`src/rtl/core_control_exception_prio_pkg.sv`:
```
// Exception arbitration shared types: cause encoding,
// vector offsets and ARM mode numbers.
package core_control_exception_prio_pkg;

  typedef enum logic [2:0] {
    EXC_NONE,
    DABT,
    FIQ,
    IRQ,
    PABT,
    UNDEF,
    SWI
  } exc_cause_e;

  localparam logic [4:0] OFF_DABT  = 5'h10;
  localparam logic [4:0] OFF_FIQ   = 5'h1C;
  localparam logic [4:0] OFF_IRQ   = 5'h18;
  localparam logic [4:0] OFF_PABT  = 5'h0C;
  localparam logic [4:0] OFF_UNDEF = 5'h04;
  localparam logic [4:0] OFF_SWI   = 5'h08;

  localparam logic [4:0] MODE_ABT = 5'b10111;
  localparam logic [4:0] MODE_FIQ = 5'b10001;
  localparam logic [4:0] MODE_IRQ = 5'b10010;
  localparam logic [4:0] MODE_UND = 5'b11011;
  localparam logic [4:0] MODE_SVC = 5'b10011;

  function automatic logic [4:0] exc_off(
    input exc_cause_e c
  );
    case (c)
      DABT:    exc_off = OFF_DABT;
      FIQ:     exc_off = OFF_FIQ;
      IRQ:     exc_off = OFF_IRQ;
      PABT:    exc_off = OFF_PABT;
      UNDEF:   exc_off = OFF_UNDEF;
      SWI:     exc_off = OFF_SWI;
      default: exc_off = 5'h00;
    endcase
  endfunction

  function automatic logic [4:0] exc_mode(
    input exc_cause_e c
  );
    case (c)
      DABT:    exc_mode = MODE_ABT;
      PABT:    exc_mode = MODE_ABT;
      FIQ:     exc_mode = MODE_FIQ;
      IRQ:     exc_mode = MODE_IRQ;
      UNDEF:   exc_mode = MODE_UND;
      default: exc_mode = MODE_SVC;
    endcase
  endfunction

endpackage

```
`src/rtl/core_control_exception_prio_if.sv`:
```
// Exception sources from decode/issue and the
// request/vector bundle returned to core control.
interface core_control_exception_prio_if #(
  parameter int NUM_IRQ = 4
);
  logic               issue_boundary;
  logic               issue;
  logic               escalate;
  logic               high_vectors;
  logic               mask_i;
  logic               mask_f;
  logic [NUM_IRQ-1:0] irq;
  logic               fiq;
  logic               undefined;
  logic               swi;
  logic               prefetch_abort;
  logic               data_abort;
  logic               exception;
  logic               escalating;
  logic [31:0]        exception_vector;
  logic [4:0]         exception_mode;
  logic               set_mask_f;
  logic [NUM_IRQ-1:0] irq_pending;

  modport master (
    output issue_boundary, issue, escalate,
    output high_vectors, mask_i, mask_f,
    output irq, fiq, undefined, swi,
    output prefetch_abort, data_abort,
    input  exception, escalating,
    input  exception_vector, exception_mode,
    input  set_mask_f, irq_pending
  );

  modport slave (
    input  issue_boundary, issue, escalate,
    input  high_vectors, mask_i, mask_f,
    input  irq, fiq, undefined, swi,
    input  prefetch_abort, data_abort,
    output exception, escalating,
    output exception_vector, exception_mode,
    output set_mask_f, irq_pending
  );
endinterface

```
`src/rtl/core_control_exception_prio_irqlatch.sv`:
```
// One IRQ line: rising-edge latch with clear-on-take,
// or pass-through when the line is level sensitive.
module core_control_exception_prio_irqlatch #(
  parameter bit EDGE = 1'b0
) (
  input  logic clk,
  input  logic rst_n,
  input  logic i_irq,
  input  logic i_clr,
  output logic o_pend,
  output logic o_eff
);

  logic r_prev;
  logic r_pend;
  logic w_rise;

  assign w_rise = EDGE && i_irq && !r_prev;

  // a new edge wins over the clear of the taken one
  always_ff @(posedge clk or negedge rst_n) begin
    if (!rst_n) begin
      r_prev <= 1'b0;
      r_pend <= 1'b0;
    end else begin
      r_prev <= i_irq;
      if (w_rise)
        r_pend <= 1'b1;
      else if (i_clr)
        r_pend <= 1'b0;
    end
  end

  assign o_pend = r_pend;
  assign o_eff  = EDGE ? r_pend : i_irq;

endmodule

```
`src/rtl/core_control_exception_prio.sv`:
```
// Fixed-priority ARM exception arbiter: latches the
// winning cause and holds the request until entry.
module core_control_exception_prio #(
  parameter int                 NUM_IRQ   = 4,
  parameter logic [NUM_IRQ-1:0] IRQ_EDGE  = '0,
  parameter logic [31:0]        HIGH_BASE = 32'hFFFF0000
) (
  input logic clk,
  input logic rst_n,
  core_control_exception_prio_if.slave bus
);
  import core_control_exception_prio_pkg::*;

  localparam logic [1:0] S_IDLE  = 2'd0;
  localparam logic [1:0] S_PEND  = 2'd1;
  localparam logic [1:0] S_ENTRY = 2'd2;

  logic [1:0]         r_state;
  logic [1:0]         w_next;
  logic               r_pend_irq;
  logic               r_pend_fiq;
  exc_cause_e         r_cause;
  exc_cause_e         w_cause;
  logic [31:0]        r_vec;
  logic [4:0]         r_mode;
  logic [NUM_IRQ-1:0] r_frz;
  logic [NUM_IRQ-1:0] w_eff;
  logic [NUM_IRQ-1:0] w_pend;
  logic [NUM_IRQ-1:0] w_clr;
  logic               w_irq_req;
  logic               w_fiq_req;
  logic               w_any;
  logic               w_take;
  logic               w_upd;
  logic [31:0]        w_base;

  for (genvar k = 0; k < NUM_IRQ; k++) begin : g_irq
    core_control_exception_prio_irqlatch #(
      .EDGE(IRQ_EDGE[k])
    ) u_lat (
      .clk   (clk),
      .rst_n (rst_n),
      .i_irq (bus.irq[k]),
      .i_clr (w_clr[k]),
      .o_pend(w_pend[k]),
      .o_eff (w_eff[k])
    );
  end

  // sampled requests are re-qualified so a drop or mask cancels them
  assign w_irq_req = r_pend_irq && (|w_eff) && !bus.mask_i;
  assign w_fiq_req = r_pend_fiq && bus.fiq && !bus.mask_f;

  always_comb begin
    w_cause = EXC_NONE;
    if (bus.data_abort)
      w_cause = DABT;
    else if (w_fiq_req)
      w_cause = FIQ;
    else if (w_irq_req)
      w_cause = IRQ;
    else if (bus.prefetch_abort)
      w_cause = PABT;
    else if (bus.undefined)
      w_cause = UNDEF;
    else if (bus.swi)
      w_cause = SWI;
  end

  assign w_any  = (w_cause != EXC_NONE);
  assign w_take = (r_state == S_PEND) && w_any
                  && bus.escalate;
  assign w_upd  = (r_state != S_ENTRY) && w_any
                  && !w_take;
  assign w_base = bus.high_vectors ? HIGH_BASE : 32'h0;
  assign w_clr  = ((r_state == S_ENTRY) && (r_cause == IRQ))
                  ? r_frz : '0;

  always_comb begin
    w_next = r_state;
    unique case (1'b1)
      (r_state == S_IDLE):
        if (w_any) w_next = S_PEND;
      (r_state == S_PEND):
        if (!w_any)            w_next = S_IDLE;
        else if (bus.escalate) w_next = S_ENTRY;
      default:
        w_next = S_IDLE;
    endcase
  end

  always_ff @(posedge clk or negedge rst_n) begin
    if (!rst_n) begin
      r_state    <= S_IDLE;
      r_pend_irq <= 1'b0;
      r_pend_fiq <= 1'b0;
      r_cause    <= EXC_NONE;
      r_vec      <= 32'h0;
      r_mode     <= MODE_SVC;
      r_frz      <= '0;
    end else begin
      r_state <= w_next;
      if (w_take) begin
        r_pend_irq <= 1'b0;
        r_pend_fiq <= 1'b0;
        r_frz      <= w_pend;
      end else if (bus.issue_boundary) begin
        r_pend_irq <= bus.issue && (|w_eff)
                      && !bus.mask_i;
        r_pend_fiq <= bus.issue && bus.fiq
                      && !bus.mask_f;
      end
      if (w_upd) begin
        r_cause <= w_cause;
        r_vec   <= w_base | {27'h0, exc_off(w_cause)};
        r_mode  <= exc_mode(w_cause);
      end
    end
  end

  assign bus.exception        = (r_state != S_ENTRY) && w_any;
  assign bus.escalating       = bus.escalate;
  assign bus.exception_vector = r_vec;
  assign bus.exception_mode   = r_mode;
  assign bus.set_mask_f       = (r_state == S_ENTRY)
                                && (r_cause == FIQ);
  assign bus.irq_pending      = w_pend;

endmodule

```
`src/flat_wrapper.sv`:
```
// flat-port wrapper written by rule: the top's interface ports become plain ports
module core_control_exception_prio_flat import core_control_exception_prio_pkg::*;
#(
  parameter int                 NUM_IRQ   = 4,
  parameter logic [NUM_IRQ-1:0] IRQ_EDGE  = '0,
  parameter logic [31:0]        HIGH_BASE = 32'hFFFF0000
)
  (clk, rst_n, bus_issue_boundary, bus_issue, bus_escalate, bus_high_vectors, bus_mask_i, bus_mask_f, bus_irq, bus_fiq, bus_undefined, bus_swi, bus_prefetch_abort, bus_data_abort, bus_exception, bus_escalating, bus_exception_vector, bus_exception_mode, bus_set_mask_f, bus_irq_pending);
  core_control_exception_prio_if #(.NUM_IRQ(NUM_IRQ)) bus_i ();
  input logic clk;
  input logic rst_n;
  input wire logic [$bits(bus_i.issue_boundary)-1:0] bus_issue_boundary;
  input wire logic [$bits(bus_i.issue)-1:0] bus_issue;
  input wire logic [$bits(bus_i.escalate)-1:0] bus_escalate;
  input wire logic [$bits(bus_i.high_vectors)-1:0] bus_high_vectors;
  input wire logic [$bits(bus_i.mask_i)-1:0] bus_mask_i;
  input wire logic [$bits(bus_i.mask_f)-1:0] bus_mask_f;
  input wire logic [$bits(bus_i.irq)-1:0] bus_irq;
  input wire logic [$bits(bus_i.fiq)-1:0] bus_fiq;
  input wire logic [$bits(bus_i.undefined)-1:0] bus_undefined;
  input wire logic [$bits(bus_i.swi)-1:0] bus_swi;
  input wire logic [$bits(bus_i.prefetch_abort)-1:0] bus_prefetch_abort;
  input wire logic [$bits(bus_i.data_abort)-1:0] bus_data_abort;
  output wire logic [$bits(bus_i.exception)-1:0] bus_exception;
  output wire logic [$bits(bus_i.escalating)-1:0] bus_escalating;
  output wire logic [$bits(bus_i.exception_vector)-1:0] bus_exception_vector;
  output wire logic [$bits(bus_i.exception_mode)-1:0] bus_exception_mode;
  output wire logic [$bits(bus_i.set_mask_f)-1:0] bus_set_mask_f;
  output wire logic [$bits(bus_i.irq_pending)-1:0] bus_irq_pending;
  assign bus_i.issue_boundary = bus_issue_boundary;
  assign bus_i.issue = bus_issue;
  assign bus_i.escalate = bus_escalate;
  assign bus_i.high_vectors = bus_high_vectors;
  assign bus_i.mask_i = bus_mask_i;
  assign bus_i.mask_f = bus_mask_f;
  assign bus_i.irq = bus_irq;
  assign bus_i.fiq = bus_fiq;
  assign bus_i.undefined = bus_undefined;
  assign bus_i.swi = bus_swi;
  assign bus_i.prefetch_abort = bus_prefetch_abort;
  assign bus_i.data_abort = bus_data_abort;
  assign bus_exception = bus_i.exception;
  assign bus_escalating = bus_i.escalating;
  assign bus_exception_vector = bus_i.exception_vector;
  assign bus_exception_mode = bus_i.exception_mode;
  assign bus_set_mask_f = bus_i.set_mask_f;
  assign bus_irq_pending = bus_i.irq_pending;
  core_control_exception_prio #(.NUM_IRQ(NUM_IRQ), .IRQ_EDGE(IRQ_EDGE), .HIGH_BASE(HIGH_BASE)) u_core (.clk(clk), .rst_n(rst_n), .bus(bus_i));
endmodule
```
`config.mk`:
```
export PLATFORM = asap7
export DESIGN_NAME = core_control_exception_prio_flat
export DESIGN_NICKNAME = d
export VERILOG_FILES = /design/src/rtl/core_control_exception_prio_pkg.sv /design/src/rtl/core_control_exception_prio_if.sv /design/src/rtl/core_control_exception_prio_irqlatch.sv /design/src/rtl/core_control_exception_prio.sv /design/src/flat_wrapper.sv
export SDC_FILE = /design/constraint.sdc
export NUM_CORES = 1
export LEC_CHECK = 0
export ABC_CLOCK_PERIOD_IN_PS = 210
export BUFFER_PORTS_ARGS = -buffer_cell BUFx2_ASAP7_75t_R
export CORE_MARGIN = 1.2
export CORE_UTILIZATION = 42
export CORNER = TC
export CTS_CLUSTER_SIZE = 24
export DETAILED_ROUTE_END_ITERATION = 10
export PLACE_DENSITY = 0.78
export SYNTH_ARGS = -nofsm -noshare
export SYNTH_HDL_FRONTEND = slang
export SYNTH_SLANG_ARGS = --single-unit
```
`constraint.sdc`:
```
# times in ps, capacitances in fF
create_clock -name clk -period 210 [get_ports clk]
set_input_delay 21 -clock clk [delete_from_list [all_inputs] [get_ports clk]]
set_output_delay 21 -clock clk [all_outputs]
set_load 5 [all_outputs]
```
==> results of run 1 <==
## per-layer routing
metal / share of wire, % / up-vias / wire length [um] / global-route usage (%)
M5: 9.7 / 0 / 33 / 4.04
M7: 0 / - / 0 / 0
M6: 0 / 0 / 0 / 0
M3: 48 / 82 / 164 / 12.7
M4: 12 / 39 / 42 / 3.36
M2: 29 / 587 / 100 / 10.3
M1: - / 463 / - / -
## metrics by stage
stage | power [mW] | worst slack [ps]
6_report | 0.325 | -43.9
3_3_place_gp | 0.268 | -39.4
5_1_grt | 0.337 | -53.0
3_5_place_dp | 0.270 | -44.0
2_1_floorplan | 0.243 | -31.5
4_1_cts | 0.325 | -46.8
## worst reg2reg max path: cells and delay by family, from the launching register on
family	cells	stage delay [ps]
AND/OR/NAND/NOR	2	60
buffers and inverters	1	27
AO/OA/AOI/OAI	2	78
flip-flops	1	75
## timing repair
item / 4_1_cts / 5_1_grt
pin swaps: 8 / 3
endpoints found under the hold margin: 15 / 0
hold buffers: 4 / 0
endpoints found under the setup margin: 29 / 17
setup buffers: 5 / 1
gates resized for setup: 9 / 0
cloned: 0 / 0
## worst max path at each step
| stage | cells after the start | start | endpoint |
|---|---|---|---|
| global route | 7 | u_core.r_pend_irq$_DFFE_PN0P_ | u_core.bus.exception_mode[1]$_DFFE_PN1P_ |
| detailed placement | 7 | bus_irq[3] | u_core.bus.exception_mode[1]$_DFFE_PN1P_ |
| CTS | 7 | u_core.r_pend_irq$_DFFE_PN0P_ | u_core.bus.exception_mode[1]$_DFFE_PN1P_ |
| floorplan | 6 | u_core.r_pend_irq$_DFFE_PN0P_ | u_core.bus.exception_vector[2]$_DFFE_PN0P_ |
| finish | 5 | u_core.r_state[0]$_DFFE_PN0P_ | u_core.bus.exception_mode[1]$_DFFE_PN1P_ |
| global placement | 7 | bus_irq[3] | u_core.bus.exception_vector[30]$_DFFE_PN0P_ |
## report_power, final
part	leakage, nW	internal, mW	total (mW)	switching, mW
clock network	0.273	0.0194	0.0465	0.0271
registers	2.60	0.0864	0.0944	0.00806
logic	12.5	0.0691	0.184	0.115
total	15.3	0.175	0.325	0.150
## cell type report
class	instances	area [um2]	share of cell area [%]
Clock buffer	4	0.292	1.43
Timing Repair Buffer	64	5.13	25.2
Inverter	19	0.860	4.22
Tap cell	42	1.22	6.01
Tie cell	33	1.44	7.09
Multi-Input combinational cell	54	5.73	28.1
Sequential cell	15	5.69	27.9
## placed cells by master, fill, tap and decap left out, types with 4 or more instances in the layout
master / instances
AO21x2: 4
BUFx2: 48
TIELOx1: 17
OA21x2: 4
AND3x1: 4
INVx1: 17
DFFASRHQNx1: 15
NOR2x1: 8
AO21x1: 5
BUFx3: 17
TIEHIx1: 16
AND4x1: 4
## cells by family after synthesis
group	after synthesis
buf+inv	55
other cells	2
compound gates	22
simple gates	32
flops	15
## state kept, by name, indices dropped and copies added (netlist names)
register	count
u_core.r_cause	3
u_core.r_pend_irq	1
u_core.bus.exception_mode	4
u_core.bus.exception_vector	4
u_core.r_pend_fiq	1
u_core.r_state	2
==> results.md, run 1 <==
* Largest family of logic cells by synthesized area: buffers and inverters
* Layout area overhead at 37.6%
* TritonCTS Sinks at 15
* Commonest cells post-synth: BUFx2 (35), INVx1 (19), DFFASRHQNx1 (15)
* CP peak stage delay at about 75 ps
* RSZ-0062 raised after global routing: true
* R2R Setup Slk at -44 ps
* Via count at approximately 1,200
* CTS Buf Count at 3
* H-tree depth at 1
* GRT overflow at 0
* Adder-cell share of the synthesized area at 0%
* CP Launch Type: flip-flop
* Filler instances at 200
* Period utilization at 121%
* Leak pwr at 15.3 nW
* Gr usage total at between 6 and 7%
* Largest net degree at the start of global routing at 18
* Global-route wire length before repair at around 540 um
* Routed Wire Length at approximately 340 um
* Remaining DRCs at 0
* Number of synthesized register bits at 15
* Seq/Total Area, Yosys at about two fifths
* PwrDens at 16,000 nW/um2
* Setup Crit Path Kind: flip-flop to flip-flop
* Max cap viols at 0
* YS warnings at 1
* GP Congestion at 0.497
* Die Wd at about 8.3 um
* Area contributors post-synth: DFFASRHQNx1 (38%), BUFx2 (17%), INVx1 (5.6%)
* Max Fclk at between 3000 and 4000 MHz
* Util after Layout at 61.0%
* Synth Flop Type: DFFASRHQNx1
* Synth Cell Area at between 10 and 15 um2
* I/O Buffers at between 40 and 50
* Vias in the first global route at ~1,200
* Worst EP required at roughly 240 ps
* Simple logic cell fraction of the synthesized area at 21.6%
* Root Buffer: BUFx2
* Core area at between 30 and 40 um2
* Worst setup margin at -43.9 ps
* CP Cell Sequence: OR3x1 > OA211x2 > BUFx6f > NAND2x2 > OA21x2
* Hold/Removal Path Class: input pin to flip-flop
* Avg WL per Cell at between 1 and 1.5 um
* Failing checks: setup timing
* Layout cell share with drive strength beyond 1 at about 48%
* Setup tns final at -499 ps
* Status: complete, but fails checks
* Max Clock Skew at around 2.6 ps
* Area after DPL at 19.0 um2
* CTS tree: built
* Placed Cells incl. Taps at ~220
* Initial DRC Count at 20
* Hold path startpoint: bus_issue_boundary
* CP Max Fanout at 6
* CP Buf/Inv Count at 1
* Final nets at 207
* FF-to-FF path depth at 5
* Hold Crit Depth at 3
* N_diodes at 0
* Complex-gate fraction of the synthesized area at between 10% and 20%
* Worst VDD drop at ~8 mV
* Initial Utilization at ~44%
* Die footprint at around 69 um2
* Critical-path top delay cell: DFFASRHQNx1
* WP data arrival at roughly 280 ps
* Async S/R FF share, synth at between 90% and 100%
* DRT Pass-1 Iters at 2
* Worst-path clk slew at 27 ps
* RR Endpoint: u_core.bus.exception_mode[1]$_DFFE_PN1P_
* CP delay by family, top: compound AO/OA/AOI/OAI gates
* Critical Path Sink Type: flip-flop
* R2R Path Start: u_core.r_state[0]$_DFFE_PN0P_
* Count of final setup violators at 16
* Max-slew headroom at between 70% and 80%
* Cell Count, Final, Fillers Out at 231
* Post-synth top area cell: DFFASRHQNx1
* Fin. Hold Viols at 0
* Row count at 21
* Final hold slack at approximately 10 ps
* Final instance area at around 20 um2
* Xor/xnor share of the synthesized area at 0%
* Clock latency on the worst-skew pair at between 40 and 50 ps
* Netlist cell types at 24
* Syn avg cell area at 0.117 um2
* Worst hold endpoint: u_core.r_pend_fiq$_DFFE_PN0P_
* Final Slew Violations at 0
* Least-Margin Pin Slew at 66.5 ps
* Longest Clk Path Bufs at 2
* Mapped Cells at around 130
* Post-DRT Antenna Nets at 0
* Fraction of synthesized cell area taken by the top area cell type at 38.4%
* Minimum clock period at around 250 ps
* Die height at roughly 8.3 um
* Top-Level Pins at 61
* Top-count cell post-synth: BUFx2
* Vias/cell at between 5 and 6
* HPWL Detailed at approximately 280 um
(Power assumes the default switching activity.)
==> inputs of run 2 (changes only) <==
==> constraint.sdc (replaced) <==
# times in ps, capacitances in fF
create_clock -name clk -period 210 [get_ports clk]
set_input_delay 21 -clock clk [delete_from_list [all_inputs] [get_ports clk]]
set_output_delay 21 -clock clk [all_outputs]
set_load 0.5 [all_outputs]
==> run 2 against run 1 <==
- the run still ends with setup timing unresolved
- core utilization increased by 0.22 points
- routed wire length increased by 1.2%
- clock skew increased by 0.35 ps
- critical path depth unchanged
- die area unchanged
==> results.md, run 2 (synthesis results as in run 1) <==
* Final nets at 207 (unchanged)
* Remaining DRCs at 0 (unchanged)
* Setup Crit Path Kind: flip-flop to output pin (was flip-flop to flip-flop)
* Die Wd at 8.34 um (unchanged)
* Gr usage total at 6.33% (was 6.15%)
* Commonest non-fill, non-tap cell in the layout: BUFx2 (unchanged)
* Root Buffer: BUFx2 (unchanged)
* Period utilization at 119% (was 121%)
* Largest net degree at the start of global routing at 18 (unchanged)
* Max cap viols at 0 (unchanged)
* Hold/Removal Path Class: input pin to flip-flop (unchanged)
* Longest Clk Path Bufs at 2 (unchanged)
* Vias in the first global route at 1,202 (was 1,187)
* Max-slew headroom at 79.6% (was 79.2%)
* Failing checks: setup timing (unchanged)
* Most frequent cells in the layout: BUFx2 (48), BUFx3 (18), INVx1 (17), TIELOx1 (17), TIEHIx1 (16) (was BUFx2 (48), INVx1 (17), TIELOx1 (17), BUFx3 (17), TIEHIx1 (16))
* WP data arrival at 229 ps (was 282 ps)
* Via count at 1,192 (was 1,171)
* Initial Utilization at 44.3% (unchanged)
* Final Slew Violations at 0 (unchanged)
* Clock latency on the worst-skew pair at 44 ps (was 43 ps)
* Place WS at -44.0 ps (unchanged)
* Top-Level Pins at 61 (unchanged)
* Core area at 33.4 um2 (unchanged)
* Post-DRT Antenna Nets at 0 (unchanged)
* Final hold slack at 8.94 ps (was 9.98 ps)
* Critical Path Sink Type: output pin (was flip-flop)
* Vias/cell at 5.16 (was 5.07)
* RSZ-0062 raised after global routing: true (unchanged)
* Leak pwr at 15.1 nW (was 15.3 nW)
* PwrDens at 12,900 nW/um2 (was 16,000 nW/um2)
* Setup tns final at -361 ps (was -499 ps)
* Minimum clock period at 250 ps (was 254 ps)
* Count of final setup violators at 12 (was 16)
* Global-route wire length before repair at 552 um (was 535 um)
* Fin. Hold Viols at 0 (unchanged)
* HPWL Detailed at 281 um (unchanged)
* GP Congestion at 0.497 (unchanged)
* CP Launch Type: flip-flop (unchanged)
* CP Max Fanout at 3 (was 6)
* Least-Margin Pin Slew at 65.1 ps (was 66.5 ps)
* DRT Pass-1 Iters at 2 (unchanged)
* Status: complete, but fails checks (unchanged)
* Worst VDD drop at 6.87 mV (was 7.88 mV)
* GRT overflow at 0 (unchanged)
* Initial DRC Count at 27 (was 20)
* Power, Total at 0.264 mW (was 0.325 mW)
* CTS Buf Count at 3 (unchanged)
* Util after Layout at 61.2% (was 61.0%)
* Worst EP required at 189 ps (was 238 ps)
* Layout area overhead at 38.1% (was 37.6%)
* Die height at 8.34 um (unchanged)
* Routed Wire Length at 344 um (was 340 um)
* Worst-path clk slew at 28 ps (was 27 ps)
* N_diodes at 0 (unchanged)
* Max Fclk at 4000 MHz (was 3940 MHz)
* Die footprint at 69.5 um2 (unchanged)
* I/O Buffers at 42 (unchanged)
* Max Clock Skew at 2.97 ps (was 2.62 ps)
* TritonCTS Sinks at 15 (unchanged)
* Avg WL per Cell at 1.49 um (was 1.47 um)
* Row count at 21 (unchanged)
* Worst setup margin at -39.7 ps (was -43.9 ps)
* CTS tree: built (unchanged)
* Layout cell share with drive strength beyond 1 at 48.1% (was 47.6%)
* H-tree depth at 1 (unchanged)
## run 2: metrics by stage
step	instance area [um2]	std cells
finish	20.4	231
global placement	19.0	217
floorplan	16.3	157
detailed placement	19.0	217
CTS	20.4	231
global route	20.4	231
## run 2: repair_timing
action                                  in CTS  in global routing
hold endpoints to repair                    15                  0
gates resized for setup                      6                  3
hold buffers                                 4                  0
endpoints found under the setup margin      12                 32
pin swaps                                    7                  3
setup buffers                                5                  2
cloned                                       1                  0
## run 2: per-layer routing
metal / track usage [%] / wire, um / vias up
M1: - / - / 465
M2: 11.0 / 103 / 603
M3: 13.1 / 167 / 85
M4: 3.42 / 42 / 39
M5: 3.61 / 30 / 0
M6: 0 / 0 / 0
M7: 0 / 0 / -
## run 2: cell type report
type / count / area, um2
Sequential cell: 15 / 5.69
Tie cell: 33 / 1.44
Tap cell: 42 / 1.22
Fill cell: 196 / 12.9
Timing Repair Buffer: 63 / 4.93
Inverter: 19 / 0.860
Multi-Input combinational cell: 55 / 6.01
Clock buffer: 4 / 0.292
## run 2: where the power goes
group,internal [mW],switching (mW)
clock,0.0194,0.0278
sequential,0.0863,0.00883
combinational,0.0663,0.0553
## run 2: worst paths after layout
path                                               start                                  endpoint  slack (ps)  cells past startpoint
setup / recovery           u_core.r_pend_irq$_DFFE_PN0P_                             bus_exception         -40                      5
max in group asynchronous                          rst_n  u_core.bus.exception_mode[2]$_DFFE_PN0P_         142                      5
hold reg to reg            u_core.r_cause[0]$_DFFE_PN0P_             u_core.r_cause[0]$_DFFE_PN0P_          57                      1
hold / removal                        bus_issue_boundary             u_core.r_pend_fiq$_DFFE_PN0P_           9                      3
min in group asynchronous                          rst_n  u_core.bus.exception_mode[0]$_DFFE_PN1P_          13                      4
setup reg to reg           u_core.r_state[0]$_DFFE_PN0P_  u_core.bus.exception_mode[1]$_DFFE_PN1P_         -35                      5
## run 2: critical path, stage by stage (launching register included)
cell,delay (ps)
DFFASRHQNx1,67
NOR2x1,16
AO32x1,37
OR2x2,27
AND2x2,21
BUFx3,17
